$ cat src/rtl/ctu_clsp_syncp_ctl_if.sv
// CSR-side programming/request bus and sync-pulse generator control outputs
// of the CMP-domain cluster sync-pulse sequencer.
interface ctu_clsp_syncp_ctl_if;
  logic       cfg_wr;
  logic [2:0] cfg_addr;
  logic [4:0] cfg_wdata;
  logic       sync_start;
  logic       sync_commit;
  logic       sync_stop;
  logic       coin_cnt_ld;
  logic       coin_cnt_en;
  logic [4:0] clsp_sync_tx0;
  logic [4:0] clsp_sync_tx1;
  logic [4:0] clsp_sync_tx2;
  logic [1:0] clsp_sync_rx0;
  logic [1:0] clsp_sync_rx1;
  logic [1:0] clsp_sync_rx2;
  logic [4:0] clsp_sync_init;
  logic [4:0] clsp_sync_period;
  logic       sync_busy;
  logic       sync_running;
  logic       cfg_err;

  modport master (
    output cfg_wr, cfg_addr, cfg_wdata, sync_start, sync_commit, sync_stop,
    input  coin_cnt_ld, coin_cnt_en, clsp_sync_tx0, clsp_sync_tx1, clsp_sync_tx2,
           clsp_sync_rx0, clsp_sync_rx1, clsp_sync_rx2, clsp_sync_init,
           clsp_sync_period, sync_busy, sync_running, cfg_err
  );

  modport slave (
    input  cfg_wr, cfg_addr, cfg_wdata, sync_start, sync_commit, sync_stop,
    output coin_cnt_ld, coin_cnt_en, clsp_sync_tx0, clsp_sync_tx1, clsp_sync_tx2,
           clsp_sync_rx0, clsp_sync_rx1, clsp_sync_rx2, clsp_sync_init,
           clsp_sync_period, sync_busy, sync_running, cfg_err
  );
endinterface

$ cat src/rtl/ctu_clsp_syncp_ctl.sv
// Cluster sync-pulse sequencer: staged/active config, mirrored period counter,
// boundary-aligned start/reprogram/stop. Optional CTU_CLSP_SYNCP_CHK_EN validates config.
module ctu_clsp_syncp_ctl #(
  parameter int DRAIN_CYC = 6
) (
  input logic              cmp_clk,
  input logic              cmp_rst,
  ctu_clsp_syncp_ctl_if.slave bus
);

  localparam int DW = $clog2(DRAIN_CYC + 1);

  typedef enum logic [1:0] {IDLE, LOAD, RUN, DRAIN} state_e;

  typedef struct packed {
    logic [4:0] tx0;
    logic [4:0] tx1;
    logic [4:0] tx2;
    logic [1:0] rx0;
    logic [1:0] rx1;
    logic [1:0] rx2;
    logic [4:0] init;
    logic [4:0] period;
  } cfg_t;

  state_e        state_q, state_d;
  cfg_t          stg_q, stg_d, act_q, act_d;
  logic [4:0]    mcnt_q, mcnt_d;
  logic [DW-1:0] dcnt_q, dcnt_d;
  logic          pend_commit_q, pend_commit_d, pend_stop_q, pend_stop_d;
  logic          ld_q, ld_d, en_q, en_d, busy_q, busy_d, run_q, run_d, err_q, err_d;
  logic          boundary, drain_done, stg_ok, reject;

  assign boundary   = (state_q == RUN) && (mcnt_q == 5'd0);
  assign drain_done = (dcnt_q == DW'(DRAIN_CYC - 1));

`ifdef CTU_CLSP_SYNCP_CHK_EN
  assign stg_ok = (stg_q.period != 5'd0) && (stg_q.init <= stg_q.period) &&
                  (stg_q.tx0 <= stg_q.period) && (stg_q.tx1 <= stg_q.period) &&
                  (stg_q.tx2 <= stg_q.period);
`else
  assign stg_ok = 1'b1;
`endif

  // NOTE: sequential state uses non-blocking assignments so every flop samples pre-edge values.
  always_ff @(posedge cmp_clk or posedge cmp_rst) begin
    if (cmp_rst) state_q <= IDLE;
    else         state_q <= state_d;
  end

  // NOTE: every combinational output gets a default first so no latch is inferred.
  always_comb begin
    state_d = state_q;
    reject  = 1'b0;
    case (state_q)
      IDLE: if (bus.sync_start) begin
        if (stg_ok) state_d = LOAD;
        else        reject  = 1'b1;
      end
      LOAD: state_d = RUN;
      RUN:  if (boundary && (pend_stop_q || pend_commit_q)) state_d = DRAIN;
      DRAIN: if (drain_done) begin
        if (pend_stop_q)  state_d = IDLE;
        else if (stg_ok)  state_d = LOAD;
        else begin
          state_d = RUN;
          reject  = 1'b1;
        end
      end
      default: state_d = IDLE;
    endcase
  end

  always_comb begin
    stg_d = stg_q;
    if (bus.cfg_wr) begin
      case (bus.cfg_addr)
        3'd0: stg_d.tx0    = bus.cfg_wdata;
        3'd1: stg_d.tx1    = bus.cfg_wdata;
        3'd2: stg_d.tx2    = bus.cfg_wdata;
        3'd3: stg_d.rx0    = bus.cfg_wdata[1:0];
        3'd4: stg_d.rx1    = bus.cfg_wdata[1:0];
        3'd5: stg_d.rx2    = bus.cfg_wdata[1:0];
        3'd6: stg_d.init   = bus.cfg_wdata;
        default: stg_d.period = bus.cfg_wdata;
      endcase
    end

    act_d = (state_d == LOAD) ? stg_q : act_q;

    // Loaded on entry to LOAD so the first boundary lands init cycles after ld.
    if (state_d == LOAD)      mcnt_d = stg_q.init;
    else if (mcnt_q != 5'd0)  mcnt_d = mcnt_q - 5'd1;
    else                      mcnt_d = act_q.period;

    dcnt_d = (state_q == DRAIN) ? dcnt_q + 1'b1 : '0;

    pend_commit_d = pend_commit_q;
    pend_stop_d   = pend_stop_q;
    if (state_q == DRAIN && state_d != DRAIN) begin
      pend_commit_d = 1'b0;
      pend_stop_d   = 1'b0;
    end else if (state_q == RUN) begin
      pend_stop_d   = pend_stop_q | bus.sync_stop;
      pend_commit_d = pend_commit_q | (bus.sync_commit & ~bus.sync_stop);
    end
  end

  // Outputs decode the next state so they can be registered with no input-to-output path.
  always_comb begin
    ld_d   = (state_d == LOAD);
    en_d   = (state_d == RUN);
    run_d  = (state_d == RUN);
    busy_d = pend_commit_d | pend_stop_d | (state_d == LOAD) | (state_d == DRAIN);
    err_d  = err_q | reject;
  end

  always_ff @(posedge cmp_clk or posedge cmp_rst) begin
    if (cmp_rst) begin
      stg_q         <= '0;
      act_q         <= '0;
      mcnt_q        <= '0;
      dcnt_q        <= '0;
      pend_commit_q <= 1'b0;
      pend_stop_q   <= 1'b0;
      ld_q          <= 1'b0;
      en_q          <= 1'b0;
      busy_q        <= 1'b0;
      run_q         <= 1'b0;
      err_q         <= 1'b0;
    end else begin
      stg_q         <= stg_d;
      act_q         <= act_d;
      mcnt_q        <= mcnt_d;
      dcnt_q        <= dcnt_d;
      pend_commit_q <= pend_commit_d;
      pend_stop_q   <= pend_stop_d;
      ld_q          <= ld_d;
      en_q          <= en_d;
      busy_q        <= busy_d;
      run_q         <= run_d;
      err_q         <= err_d;
    end
  end

  assign bus.coin_cnt_ld      = ld_q;
  assign bus.coin_cnt_en      = en_q;
  assign bus.clsp_sync_tx0    = act_q.tx0;
  assign bus.clsp_sync_tx1    = act_q.tx1;
  assign bus.clsp_sync_tx2    = act_q.tx2;
  assign bus.clsp_sync_rx0    = act_q.rx0;
  assign bus.clsp_sync_rx1    = act_q.rx1;
  assign bus.clsp_sync_rx2    = act_q.rx2;
  assign bus.clsp_sync_init   = act_q.init;
  assign bus.clsp_sync_period = act_q.period;
  assign bus.sync_busy        = busy_q;
  assign bus.sync_running     = run_q;
  assign bus.cfg_err          = err_q;

endmodule

$ cat src/flat_wrapper.sv
// flat-port wrapper written by rule: the top's interface ports become plain ports
module ctu_clsp_syncp_ctl_flat 
#(
  parameter int DRAIN_CYC = 6
)
  (cmp_clk, cmp_rst, bus_cfg_wr, bus_cfg_addr, bus_cfg_wdata, bus_sync_start, bus_sync_commit, bus_sync_stop, bus_coin_cnt_ld, bus_coin_cnt_en, bus_clsp_sync_tx0, bus_clsp_sync_tx1, bus_clsp_sync_tx2, bus_clsp_sync_rx0, bus_clsp_sync_rx1, bus_clsp_sync_rx2, bus_clsp_sync_init, bus_clsp_sync_period, bus_sync_busy, bus_sync_running, bus_cfg_err);
  ctu_clsp_syncp_ctl_if bus_i ();
  input logic cmp_clk;
  input logic cmp_rst;
  input wire logic [$bits(bus_i.cfg_wr)-1:0] bus_cfg_wr;
  input wire logic [$bits(bus_i.cfg_addr)-1:0] bus_cfg_addr;
  input wire logic [$bits(bus_i.cfg_wdata)-1:0] bus_cfg_wdata;
  input wire logic [$bits(bus_i.sync_start)-1:0] bus_sync_start;
  input wire logic [$bits(bus_i.sync_commit)-1:0] bus_sync_commit;
  input wire logic [$bits(bus_i.sync_stop)-1:0] bus_sync_stop;
  output wire logic [$bits(bus_i.coin_cnt_ld)-1:0] bus_coin_cnt_ld;
  output wire logic [$bits(bus_i.coin_cnt_en)-1:0] bus_coin_cnt_en;
  output wire logic [$bits(bus_i.clsp_sync_tx0)-1:0] bus_clsp_sync_tx0;
  output wire logic [$bits(bus_i.clsp_sync_tx1)-1:0] bus_clsp_sync_tx1;
  output wire logic [$bits(bus_i.clsp_sync_tx2)-1:0] bus_clsp_sync_tx2;
  output wire logic [$bits(bus_i.clsp_sync_rx0)-1:0] bus_clsp_sync_rx0;
  output wire logic [$bits(bus_i.clsp_sync_rx1)-1:0] bus_clsp_sync_rx1;
  output wire logic [$bits(bus_i.clsp_sync_rx2)-1:0] bus_clsp_sync_rx2;
  output wire logic [$bits(bus_i.clsp_sync_init)-1:0] bus_clsp_sync_init;
  output wire logic [$bits(bus_i.clsp_sync_period)-1:0] bus_clsp_sync_period;
  output wire logic [$bits(bus_i.sync_busy)-1:0] bus_sync_busy;
  output wire logic [$bits(bus_i.sync_running)-1:0] bus_sync_running;
  output wire logic [$bits(bus_i.cfg_err)-1:0] bus_cfg_err;
  assign bus_i.cfg_wr = bus_cfg_wr;
  assign bus_i.cfg_addr = bus_cfg_addr;
  assign bus_i.cfg_wdata = bus_cfg_wdata;
  assign bus_i.sync_start = bus_sync_start;
  assign bus_i.sync_commit = bus_sync_commit;
  assign bus_i.sync_stop = bus_sync_stop;
  assign bus_coin_cnt_ld = bus_i.coin_cnt_ld;
  assign bus_coin_cnt_en = bus_i.coin_cnt_en;
  assign bus_clsp_sync_tx0 = bus_i.clsp_sync_tx0;
  assign bus_clsp_sync_tx1 = bus_i.clsp_sync_tx1;
  assign bus_clsp_sync_tx2 = bus_i.clsp_sync_tx2;
  assign bus_clsp_sync_rx0 = bus_i.clsp_sync_rx0;
  assign bus_clsp_sync_rx1 = bus_i.clsp_sync_rx1;
  assign bus_clsp_sync_rx2 = bus_i.clsp_sync_rx2;
  assign bus_clsp_sync_init = bus_i.clsp_sync_init;
  assign bus_clsp_sync_period = bus_i.clsp_sync_period;
  assign bus_sync_busy = bus_i.sync_busy;
  assign bus_sync_running = bus_i.sync_running;
  assign bus_cfg_err = bus_i.cfg_err;
  ctu_clsp_syncp_ctl #(.DRAIN_CYC(DRAIN_CYC)) u_core (.cmp_clk(cmp_clk), .cmp_rst(cmp_rst), .bus(bus_i));
endmodule
$ cat config.mk
export PLATFORM = ihp-sg13g2
export DESIGN_NAME = ctu_clsp_syncp_ctl_flat
export DESIGN_NICKNAME = d
export VERILOG_FILES = /design/src/rtl/ctu_clsp_syncp_ctl_if.sv /design/src/rtl/ctu_clsp_syncp_ctl.sv /design/src/flat_wrapper.sv
export SDC_FILE = /design/constraint.sdc
export NUM_CORES = 1
export LEC_CHECK = 0
export ABC_AREA = 1
export BUFFER_PORTS_ARGS = -buffer_cell sg13g2_buf_2
export CAP_MARGIN = 15
export CORE_ASPECT_RATIO = 0.7
export CORE_MARGIN = 20
export CORE_UTILIZATION = 45
export CTS_CLUSTER_DIAMETER = 120
export CTS_CLUSTER_SIZE = 8
export DETAILED_ROUTE_END_ITERATION = 10
export HOLD_SLACK_MARGIN = 0.06
export PLACE_DENSITY = 0.69
export SLEW_MARGIN = 20
export SYNTH_ARGS = -nofsm -noshare
export SYNTH_HDL_FRONTEND = slang
export SYNTH_SLANG_ARGS = --single-unit
$ cat constraint.sdc
create_clock -name cmp_clk -period 2.9 [get_ports cmp_clk]
set_input_delay 0.58 -clock cmp_clk [delete_from_list [all_inputs] [get_ports cmp_clk]]
set_output_delay 0.58 -clock cmp_clk [all_outputs]
set_load 0.01 [all_outputs]
==> impl_metrics.env, run 1 <==
export IMPL_syn_area_per_cell_um2=17.6
export IMPL_wirelength_routed_mm=9.67
export IMPL_insertedDiodeCount=0
export IMPL_max_fanout_violation_count=1
export IMPL_post_synth_inst_count=332
export IMPL_drt_pass1_iter_count=4
export IMPL_track_usage_pct=5.82
export IMPL_ant_nets=0
export IMPL_timing_critical_path_fanout_max=8
export IMPL_status="finished with violations"
export IMPL_total_leakage_power_uw=0.383
export IMPL_clockRootBuffer="sg13g2_buf_4"
export IMPL_layout_worst_path_cycle_share_pct=57.9
export IMPL_metal3_length_mm=4.77
export IMPL_slew_viol_final=0
export IMPL_crit_path_start_kind="flop"
export IMPL_cp_end_kind="flop"
export IMPL_violations="fanout limit"
export IMPL_dieArea_um2=23800
export IMPL_finalNetCount=427
export IMPL_cts_buffers_inserted=17
export IMPL_nWellTaps=0
export IMPL_boundaryPins=50
export IMPL_metal4_length_um=15
export IMPL_cell_by_cell_trace_of_the_critical_path="nor2_2, nand3_1, nor2b_2, nand2_2, nand2_2, nand2_1, buf_1, buf_1, buf_1, nand2_1, nand2_1"
export IMPL_first_global_vias=2551
export IMPL_ctsResizeCount=0
export IMPL_final_seq_area_um2=3770
export IMPL_synth_xor_area_share_pct=0.497
export IMPL_grt_pass1_wl_mm=15.6
export IMPL_synth_compound_area_share_pct=6.06
export IMPL_max_stage_delay_ps=210
export IMPL_post_cts_setup_buffers=0
export IMPL_max_freq_mhz=596
export IMPL_worst_endpoint_arrival_ps=1890
export IMPL_yosys_cell_types_count=22
export IMPL_areaGrowthSynthToFinish_pct=15.5
export IMPL_cts_sink_count=77
export IMPL_fill_cells=691
export IMPL_final_setup_viol_count=0
export IMPL_synth_sequential_area_ratio_pct=64.6
export IMPL_peakVddDrop_v=0.00740
export IMPL_tns_ps=0
export IMPL_worst_ep_required_time_ps=3110
export IMPL_report_final_hold_viol_count=0
export IMPL_drv_max_cap_violation_count=0
export IMPL_worst_slew_pin_transition_ps=245
export IMPL_core_area_um2=12300
export IMPL_clk_path_buf_depth=2
export IMPL_yosys_area_top_type="sg13g2_dfrbpq_1"
export IMPL_multi_input_area_um2=1800
export IMPL_unrepaired_setup_endpoints_after_global_routing="false"
export IMPL_overall_via_count_from_detail_route=2387
export IMPL_drc_errors=0
export IMPL_post_synth_main_area_contributors="sg13g2_dfrbpq_1 65%, sg13g2_nand2_1 13%, sg13g2_nand3_1 5.6%, sg13g2_o21ai_1 3.7%, sg13g2_nor2_1 2.5%"
export IMPL_post_route_cells_drive_above_1_share_pct=16.7
export IMPL_drtIter0Drc=95
export IMPL_detail_route_wl_per_cell_um=23.4
export IMPL_worst_hold_class="flop to flop"
export IMPL_floorplan_rows=24
export IMPL_worst_slew_margin_rel_pct=90.2
export IMPL_grt_remaining_overflow=0
export IMPL_path_class="flop to flop"
export IMPL_largest_family_of_logic_cells_by_synthesized_area="simple AND/OR/NAND/NOR gates"
export IMPL_place_port_buffers=48
export IMPL_ctsHoldBuffers=0
export IMPL_syn_cell_area_um2=5840
export IMPL_viasPerCell=5.77
export IMPL_synth_top_cell_area_share_pct=64.6
export IMPL_floorplan_die_height_um=135
export IMPL_antenna_found_initial=0
export IMPL_floorplan_initialDensity_pct=47.4
export IMPL_clock_slew_at_the_register_clock_pins_of_the_worst_setup_and_hold_paths_ps=30
export IMPL_skew_ps=1.85
export IMPL_maximum_number_of_pins_on_one_net_before_global_route_repair=17
export IMPL_share_of_synthesized_area_spent_on_multiplexers_pct=0
export IMPL_hpwlAfterDp_mm=7.62
export IMPL_post_layout_total_power_uw=3340
export IMPL_ys_warn_count=1
export IMPL_reg2reg_slack_ps=1220
export IMPL_die_width_um=176
export IMPL_finalWeightedCongestion=0.505
export IMPL_drt_metal2_wl_mm=4.88
export IMPL_cts_max_level=4
export IMPL_hold_slack_ps=282
export IMPL_synth_seq_cells=77
export IMPL_final_worst_path_period_need_ps=1680
export IMPL_critical_path_slowest_cell="sg13g2_dfrbpq_1"
export IMPL_synth_nets=346
export IMPL_power_density_nw_per_um2=495
export IMPL_cts_tree="built"
export IMPL_clk_latency_ps=330
export IMPL_synth_simple_gate_area_share_pct=24.2
==> per-layer routing <==
metal   GRT usage, %  part of all wire [%]  up-vias
Metal1             -                     -     1296
Metal2          13.4                    50     1087
Metal3          10.3                    49        4
Metal4             0                  0.16        0
Metal5             0                     0        -
==> Yosys cell counts <==
master / n
sg13g2_nand2b_1: 1
sg13g2_nand4_1: 1
sg13g2_nor2_1: 20
sg13g2_nand3b_1: 2
sg13g2_nand3_1: 36
sg13g2_buf_4: 4
sg13g2_nand2_1: 102
sg13g2_buf_2: 7
sg13g2_dfrbpq_1: 77
sg13g2_xor2_1: 1
sg13g2_xnor2_1: 1
sg13g2_buf_1: 5
sg13g2_o21ai_1: 24
sg13g2_a21oi_1: 15
sg13g2_or3_1: 1
sg13g2_inv_1: 19
sg13g2_nor2_2: 1
sg13g2_nand2_2: 2
sg13g2_tielo: 1
sg13g2_nor3_1: 8
sg13g2_nor2b_2: 1
sg13g2_nor2b_1: 3
==> where the power goes <==
| part | internal (µW) | total (µW) | switching (µW) |
|---|---|---|---|
| logic | 267 | 621 | 354 |
| registers | 1900 | 2030 | 130 |
| clock network | 418 | 684 | 265 |
==> path summary, 6_finish.rpt <==
path,depth (start not counted),endpoint,startpoint
setup / recovery,11,u_core.bus.clsp_sync_period[0],u_core.mcnt_q[0]
hold / removal,1,u_core.dcnt_q[0],u_core.dcnt_q[0]
setup reg to reg,11,u_core.bus.clsp_sync_period[0],u_core.mcnt_q[0]
hold reg to reg,1,u_core.dcnt_q[0],u_core.dcnt_q[0]
max in group asynchronous,5,u_core.stg_q[14],cmp_rst
min in group asynchronous,2,u_core.pend_commit_q,cmp_rst
==> registers in the layout (all words and copies together) (netlist names), 3 cells and up <==
name,cells
u_core.dcnt_q,3
u_core.bus.clsp_sync_tx1,5
u_core.mcnt_q,5
u_core.bus.clsp_sync_tx0,5
u_core.bus.clsp_sync_tx2,5
u_core.stg_q,31
u_core.bus.clsp_sync_init,5
u_core.bus.clsp_sync_period,5
==> cells by family (layout without fill, tap and decap cells) <==
group                     count (synthesis)  in the layout
other                                     1              1
and+or+nand+nor                         178            178
AOI/OAI and AO/OA                        39             39
xor gates and xnor gates                  2              2
buffers and inverters                    35            117
DFF                                      77             77
==> area by class of cell <==
| type | instances | area share [%] |
|---|---|---|
| Tie cell | 1 | 0.108 |
| Clock buffer | 17 | 5.81 |
| Multi-Input combinational cell | 219 | 26.7 |
| Timing Repair Buffer | 78 | 9.69 |
| Inverter | 19 | 1.53 |
| Clock inverter | 3 | 0.242 |
| Sequential cell | 77 | 55.9 |
==> metrics by stage <==
| stage | cells | utilization [%] | cell area (µm²) | setup WS [ps] |
|---|---|---|---|---|
| after detailed placement | 394 | 51.4 | 6330 | 1110 |
| after global routing | 414 | 54.7 | 6740 | 1020 |
| after CTS | 414 | 54.7 | 6740 | 1200 |
| after floorplan | 332 | - | 5840 | 774 |
| after global placement | 394 | 51.4 | 6330 | 1170 |
| final | 414 | 54.7 | 6740 | 1220 |
==> worst max-delay path, delay by kind of cell, from the launching register on <==
family | cells | cell delay [ps]
and+or+nand+nor | 8 | 880
buffers and inverters | 3 | 470
DFF | 1 | 210
==> placed cells by master (no fill, tap or decap), drive strengths merged <==
cell type and count:
or3 1, nor3 8, o21ai 24, buf 95
nor2 21, xor2 1, nand3 36, nand4 1
nand3b 2, inv 22, dfrbpq 77, nand2 104
tielo 1, nor2b 4, xnor2 1, nand2b 1
a21oi 15
No activity file was read; power rests on OpenSTA's default activity.
==> run 2: changes to the inputs <==
==> constraint.sdc (replaced) <==
create_clock -name cmp_clk -period 1.62 [get_ports cmp_clk]
set_input_delay 0.324 -clock cmp_clk [delete_from_list [all_inputs] [get_ports cmp_clk]]
set_output_delay 0.324 -clock cmp_clk [all_outputs]
set_load 0.01 [all_outputs]
==> run 2 against run 1 <==
- the run still ends with fanout limit unresolved
- final cell count rose by 2.2%
- sequential cell count unchanged
- non-clock buffer count grew 9
- largest power group unchanged
==> impl_metrics.env, run 2 (synthesis gave the netlist of run 1 again) <==
export IMPL_status="finished with violations"
export IMPL_violations="fanout limit"
export IMPL_skew_ps=6.71
export IMPL_viasPerCell=5.69
export IMPL_unrepaired_setup_endpoints_after_global_routing="false"
export IMPL_layout_cells_most_common_list="102 x sg13g2_nand2_1, 77 x sg13g2_dfrbpq_1, 53 x sg13g2_buf_2, 36 x sg13g2_nand3_1, 33 x sg13g2_buf_1"
export IMPL_placed_inst_area_um2=6420
export IMPL_cts_tree="built"
export IMPL_antenna_found_initial=0
export IMPL_layout_worst_path_cycle_share_pct=88.7
export IMPL_clk_latency_ps=330
export IMPL_worst_hold_class="primary input to flop"
export IMPL_largest_register="u_core.stg_q"
export IMPL_worst_endpoint_arrival_ps=1650
export IMPL_cell_by_cell_trace_of_the_critical_path="nand2_1, nor3_2, inv_1, o21ai_1, buf_1, buf_1, buf_1, nand3_1, nand2_1"
export IMPL_die_width_um=176
export IMPL_slew_viol_final=0
export IMPL_cts_max_level=4
export IMPL_overall_via_count_from_detail_route=2405
export IMPL_floorplan_initialDensity_pct=47.4
export IMPL_critical_path_slowest_cell="sg13g2_dfrbpq_1"
export IMPL_drc_errors=0
export IMPL_wirelength_routed_mm=10.3
export IMPL_nWellTaps=0
export IMPL_hpwlAfterDp_mm=7.95
export IMPL_final_worst_path_period_need_ps=1440
export IMPL_drv_max_cap_violation_count=0
export IMPL_reg2reg_slack_ps=180
export IMPL_finalWeightedCongestion=0.514
export IMPL_drt_metal2_wl_mm=5.15
export IMPL_clk_path_buf_depth=2
export IMPL_tns_ps=0
export IMPL_largest_register_ffs=31
export IMPL_mostFrequentLayoutCell="sg13g2_nand2_1"
export IMPL_max_freq_mhz=696
export IMPL_path_class="flop to flop"
export IMPL_insertedDiodeCount=0
export IMPL_max_fanout_violation_count=1
export IMPL_fill_cells=679
export IMPL_grt_pass1_wl_mm=16.4
export IMPL_grt_remaining_overflow=0
export IMPL_finish_instance_area_um2=6830
export IMPL_detail_route_wl_per_cell_um=24.3
export IMPL_maximum_number_of_pins_on_one_net_before_global_route_repair=17
export IMPL_metal4_length_um=91
export IMPL_clock_slew_at_the_register_clock_pins_of_the_worst_setup_and_hold_paths_ps=30
export IMPL_critPathMostFrequentCell="sg13g2_buf_1"
export IMPL_final_setup_viol_count=0
export IMPL_floorplan_die_height_um=135
export IMPL_first_global_vias=2612
export IMPL_dieArea_um2=23800
export IMPL_max_stage_delay_ps=200
export IMPL_ant_nets=0
export IMPL_areaGrowthSynthToFinish_pct=17.0
export IMPL_track_usage_pct=6.21
export IMPL_finalNetCount=436
export IMPL_timing_critical_path_fanout_max=7
export IMPL_place_port_buffers=48
export IMPL_drt_pass1_iter_count=4
export IMPL_boundaryPins=50
export IMPL_metal3_length_mm=5.02
export IMPL_multi_input_area_um2=1810
export IMPL_final_seq_area_um2=3770
export IMPL_power_density_nw_per_um2=883
export IMPL_total_leakage_power_uw=0.380
export IMPL_worst_slew_pin_transition_ps=301
export IMPL_post_cts_setup_buffers=0
export IMPL_report_final_hold_viol_count=0
export IMPL_drtIter0Drc=100
export IMPL_crit_path_start_kind="flop"
export IMPL_crit_family="buffers and inverters"
export IMPL_worst_slew_margin_rel_pct=88.0
export IMPL_peakVddDrop_v=0.0102
export IMPL_cts_buffers_inserted=17
export IMPL_clockRootBuffer="sg13g2_buf_4"
export IMPL_cts_sink_count=77
export IMPL_cp_end_kind="flop"
export IMPL_floorplan_rows=24
export IMPL_post_route_cells_drive_above_1_share_pct=18.2
export IMPL_worst_ep_required_time_ps=1830
export IMPL_cp_num_buf_inv=4
export IMPL_core_area_um2=12300
[run 2: changes by cell type in the layout (fill, tap and decap cells not counted), sizes merged]
| cell | previous run | this run |
|---|---|---|
| buf | 95 | 104 |
[run 2: worst min-delay path, delay by kind of cell]
kind	cells	cell delay (ps)
AOI/OAI and AO/OA	1	70
buffers and inverters	1	60
and+or+nand+nor	1	50
[run 2: where the power goes]
part | switching [µW] | internal [µW] | total, µW
Clock | 484 | 749 | 1230
Combinational | 668 | 495 | 1160
Sequential | 231 | 3400 | 3630
Total | 1380 | 4650 | 6030
[run 2: path summary, 6_finish.rpt]
check	from	end	depth (start not counted)
max	u_core.state_q[0]	u_core.bus.clsp_sync_rx1[0]	9
min	bus_sync_commit	u_core.pend_commit_q	3
max reg2reg	u_core.state_q[0]	u_core.bus.clsp_sync_rx1[0]	9
min reg2reg	u_core.bus.clsp_sync_init[1]	u_core.bus.clsp_sync_init[1]	2
max in group asynchronous	cmp_rst	u_core.bus.sync_busy	4
min in group asynchronous	cmp_rst	u_core.bus.clsp_sync_rx0[0]	2
[run 2: cell type report]
cell class | instances | share of cell area (%)
Inverter | 19 | 1.54
Tie cell | 1 | 0.106
Sequential cell | 77 | 55.2
Clock buffer | 17 | 5.74
Multi-Input combinational cell | 219 | 26.4
Clock inverter | 3 | 0.239
Timing Repair Buffer | 87 | 10.8
[run 2: through the flow]
stage / total power [µW] / setup WS (ps) / std cells / hold WS [ps] / utilization [%]
3_3_place_gp: 4800 / 206 / 403 / 274 / 52.1
4_1_cts: 6090 / 106 / 423 / 188 / 55.4
6_report: 6030 / 183 / 423 / 203 / 55.4
2_1_floorplan: 4310 / 419 / 332 / 258 / -
3_5_place_dp: 4850 / 116 / 403 / 280 / 52.1
5_1_grt: 6330 / 64.8 / 423 / 186 / 55.4
[run 2: what timing repair did]
action | in CTS | in global routing
setup endpoints to repair | 0 | 6
gates resized for setup | 0 | 1
hold buffers | 0 | 0
[run 2: routing by layer]
metal,part of all wire (%),vias up,global-route usage (%)
Metal5,0,-,0
Metal4,0.89,0,0
Metal3,49,21,11.0
Metal2,50,1069,14.2
Metal1,-,1315,-
==> run 3: changes to the inputs <==
--- a/config.mk
+++ b/config.mk
@@ -15,6 +15,7 @@
 export CTS_CLUSTER_SIZE = 8
 export DETAILED_ROUTE_END_ITERATION = 10
 export HOLD_SLACK_MARGIN = 0.06
+export MAX_ROUTING_LAYER = Metal4
 export PLACE_DENSITY = 0.69
 export SLEW_MARGIN = 20
 export SYNTH_ARGS = -nofsm -noshare
==> run 3 against run 2 <==
- the flow still finishes with violations (fanout limit)
- first-iteration DRC count grew 10%
- clock-buffer cell count is the same
- register-to-register slack lost 20 ps
- largest cell class unchanged
- highest routed layer unchanged
==> impl_metrics.env, run 3 (synthesis gave the netlist of run 1 again) <==
export IMPL_status="finished with violations"
export IMPL_violations="fanout limit"
export IMPL_worst_endpoint_arrival_ps=1670
export IMPL_internal_power_uw=4650
export IMPL_max_fanout_violation_count=1
export IMPL_antenna_found_initial=0
export IMPL_report_final_hold_viol_count=0
export IMPL_finalWeightedCongestion=0.636
export IMPL_core_area_um2=12300
export IMPL_worst_ep_required_time_ps=1830
export IMPL_critPathMostFrequentCell="sg13g2_buf_1"
export IMPL_mostFrequentLayoutCell="sg13g2_nand2_1"
export IMPL_metal4_length_um=90
export IMPL_cts_sink_count=77
export IMPL_slew_viol_final=0
export IMPL_worst_slew_pin_transition_ps=301
export IMPL_final_worst_path_period_need_ps=1460
export IMPL_hold_slack_ps=203
export IMPL_clk_latency_ps=330
export IMPL_cts_max_level=4
export IMPL_layout_worst_path_cycle_share_pct=90.2
export IMPL_total_leakage_power_uw=0.380
export IMPL_largest_register="u_core.stg_q"
export IMPL_cp_end_kind="flop"
export IMPL_cell_by_cell_trace_of_the_critical_path="nand2_1, nor3_2, inv_1, o21ai_1, buf_1, buf_1, buf_1, nand3_1, nand2_1"
export IMPL_skew_ps=5.55
export IMPL_power_density_nw_per_um2=884
export IMPL_path_class="flop to flop"
export IMPL_post_route_cells_drive_above_1_share_pct=18.2
export IMPL_detail_route_wl_per_cell_um=24.4
export IMPL_grt_pass1_wl_mm=16.5
export IMPL_peakVddDrop_v=0.0102
export IMPL_insertedDiodeCount=0
export IMPL_grt_remaining_overflow=0
export IMPL_place_port_buffers=48
export IMPL_boundaryPins=50
export IMPL_track_usage_pct=8.69
export IMPL_setup_slack_ps=159
export IMPL_floorplan_rows=24
export IMPL_wirelength_routed_mm=10.3
export IMPL_timing_critical_path_fanout_max=7
export IMPL_drtIter0Drc=110
export IMPL_finalNetCount=436
export IMPL_drv_max_cap_violation_count=0
export IMPL_post_layout_total_power_uw=6040
export IMPL_drt_metal2_wl_mm=5.14
export IMPL_worst_hold_class="primary input to flop"
export IMPL_cp_num_buf_inv=4
export IMPL_cts_buffers_inserted=17
export IMPL_die_width_um=176
export IMPL_max_freq_mhz=685
export IMPL_dp_slack_ps=116
export IMPL_dieArea_um2=23800
export IMPL_share_of_power_burned_in_combinational_logic_pct=19.3
export IMPL_worst_slew_margin_rel_pct=88.0
export IMPL_nWellTaps=0
export IMPL_metal3_length_mm=5.08
export IMPL_power_clock_fraction_pct=20.5
export IMPL_crit_family="buffers and inverters"
export IMPL_layout_cells_most_common_list="102 x sg13g2_nand2_1, 77 x sg13g2_dfrbpq_1, 53 x sg13g2_buf_2, 36 x sg13g2_nand3_1, 33 x sg13g2_buf_1"
export IMPL_clock_slew_at_the_register_clock_pins_of_the_worst_setup_and_hold_paths_ps=30
export IMPL_maximum_number_of_pins_on_one_net_before_global_route_repair=17
export IMPL_viasPerCell=5.78
export IMPL_hpwlAfterDp_mm=7.95
export IMPL_tns_ps=0
export IMPL_net_switching_power_uw=1390
export IMPL_floorplan_die_height_um=135
export IMPL_final_setup_viol_count=0
export IMPL_largest_register_ffs=31
export IMPL_clockRootBuffer="sg13g2_buf_4"
export IMPL_clk_path_buf_depth=2
export IMPL_overall_via_count_from_detail_route=2444
export IMPL_drt_pass1_iter_count=4
export IMPL_critical_path_slowest_cell="sg13g2_dfrbpq_1"
export IMPL_swShare_pct=23.0
export IMPL_crit_path_start_kind="flop"
export IMPL_floorplan_initialDensity_pct=47.4
export IMPL_unrepaired_setup_endpoints_after_global_routing="false"
export IMPL_first_global_vias=2618
export IMPL_areaGrowthSynthToFinish_pct=17.0
export IMPL_max_stage_delay_ps=200
export IMPL_power_frac_seq_pct=60.2
export IMPL_drc_errors=0
export IMPL_ant_nets=0
export IMPL_cts_tree="built"
run 3: cell counts in the layout (fill, tap and decap cells not counted):
No cell type changed its count.
run 3: power by group through the flow:
stage          clock [µW]  combinational [µW]  sequential (µW)
6_report             1240                1170             3640
4_1_cts              1260                1190             3640
3_3_place_gp            0                1140             3660
3_5_place_dp            0                1190             3660
2_1_floorplan           0                 638             3670
5_1_grt              1330                1310             3690
run 3: metrics by stage:
stage                     area, µm²  utilization [%]  std cells
final                          6830             55.4        423
after global routing           6830             55.4        423
after CTS                      6830             55.4        423
after detailed placement       6420             52.1        403
after global placement         6420             52.1        403
after floorplan                5840                -        332
run 3: worst paths after layout:
kind / end / cells after the start / slack, ps / start
max reg2reg: u_core.bus.clsp_sync_rx1[0] / 9 / 160 / u_core.state_q[0]
max: u_core.bus.clsp_sync_rx1[0] / 9 / 160 / u_core.state_q[0]
max in group asynchronous: u_core.bus.sync_busy / 4 / 890 / cmp_rst
min in group asynchronous: u_core.bus.clsp_sync_rx0[0] / 2 / 250 / cmp_rst
min: u_core.pend_commit_q / 3 / 200 / bus_sync_commit
min reg2reg: u_core.bus.clsp_sync_init[1] / 2 / 280 / u_core.bus.clsp_sync_init[1]
run 3: final cells by class:
type                    count  area [µm²]
flip-flops and latches     77        3770
inverters                  19         105
repair buffers             87         735
fillers                   679        5490
clock inverters             3        16.3
tie cells                   1        7.26
multi-input cells         219        1810
clock buffers              17         392
run 3: tightest hold or removal path, delay by kind of cell:
family	cells	cell delay, ps
simple gates	1	50
buf+inv	1	60
compound gates	1	70
run 3: repair_timing:
item	CTS	global route
setup endpoints to repair	0	6
setup buffers	0	0
gates resized for setup	0	1
hold buffers	0	0
run 3: routing by layer:
| layer | track usage, % | share of wire (%) | up-vias |
|---|---|---|---|
| Metal3 | 11.1 | 49 | 20 |
| Metal5 | - | 0 | - |
| Metal4 | 0 | 0.87 | 0 |
| Metal2 | 14.2 | 50 | 1108 |
| Metal1 | - | - | 1316 |
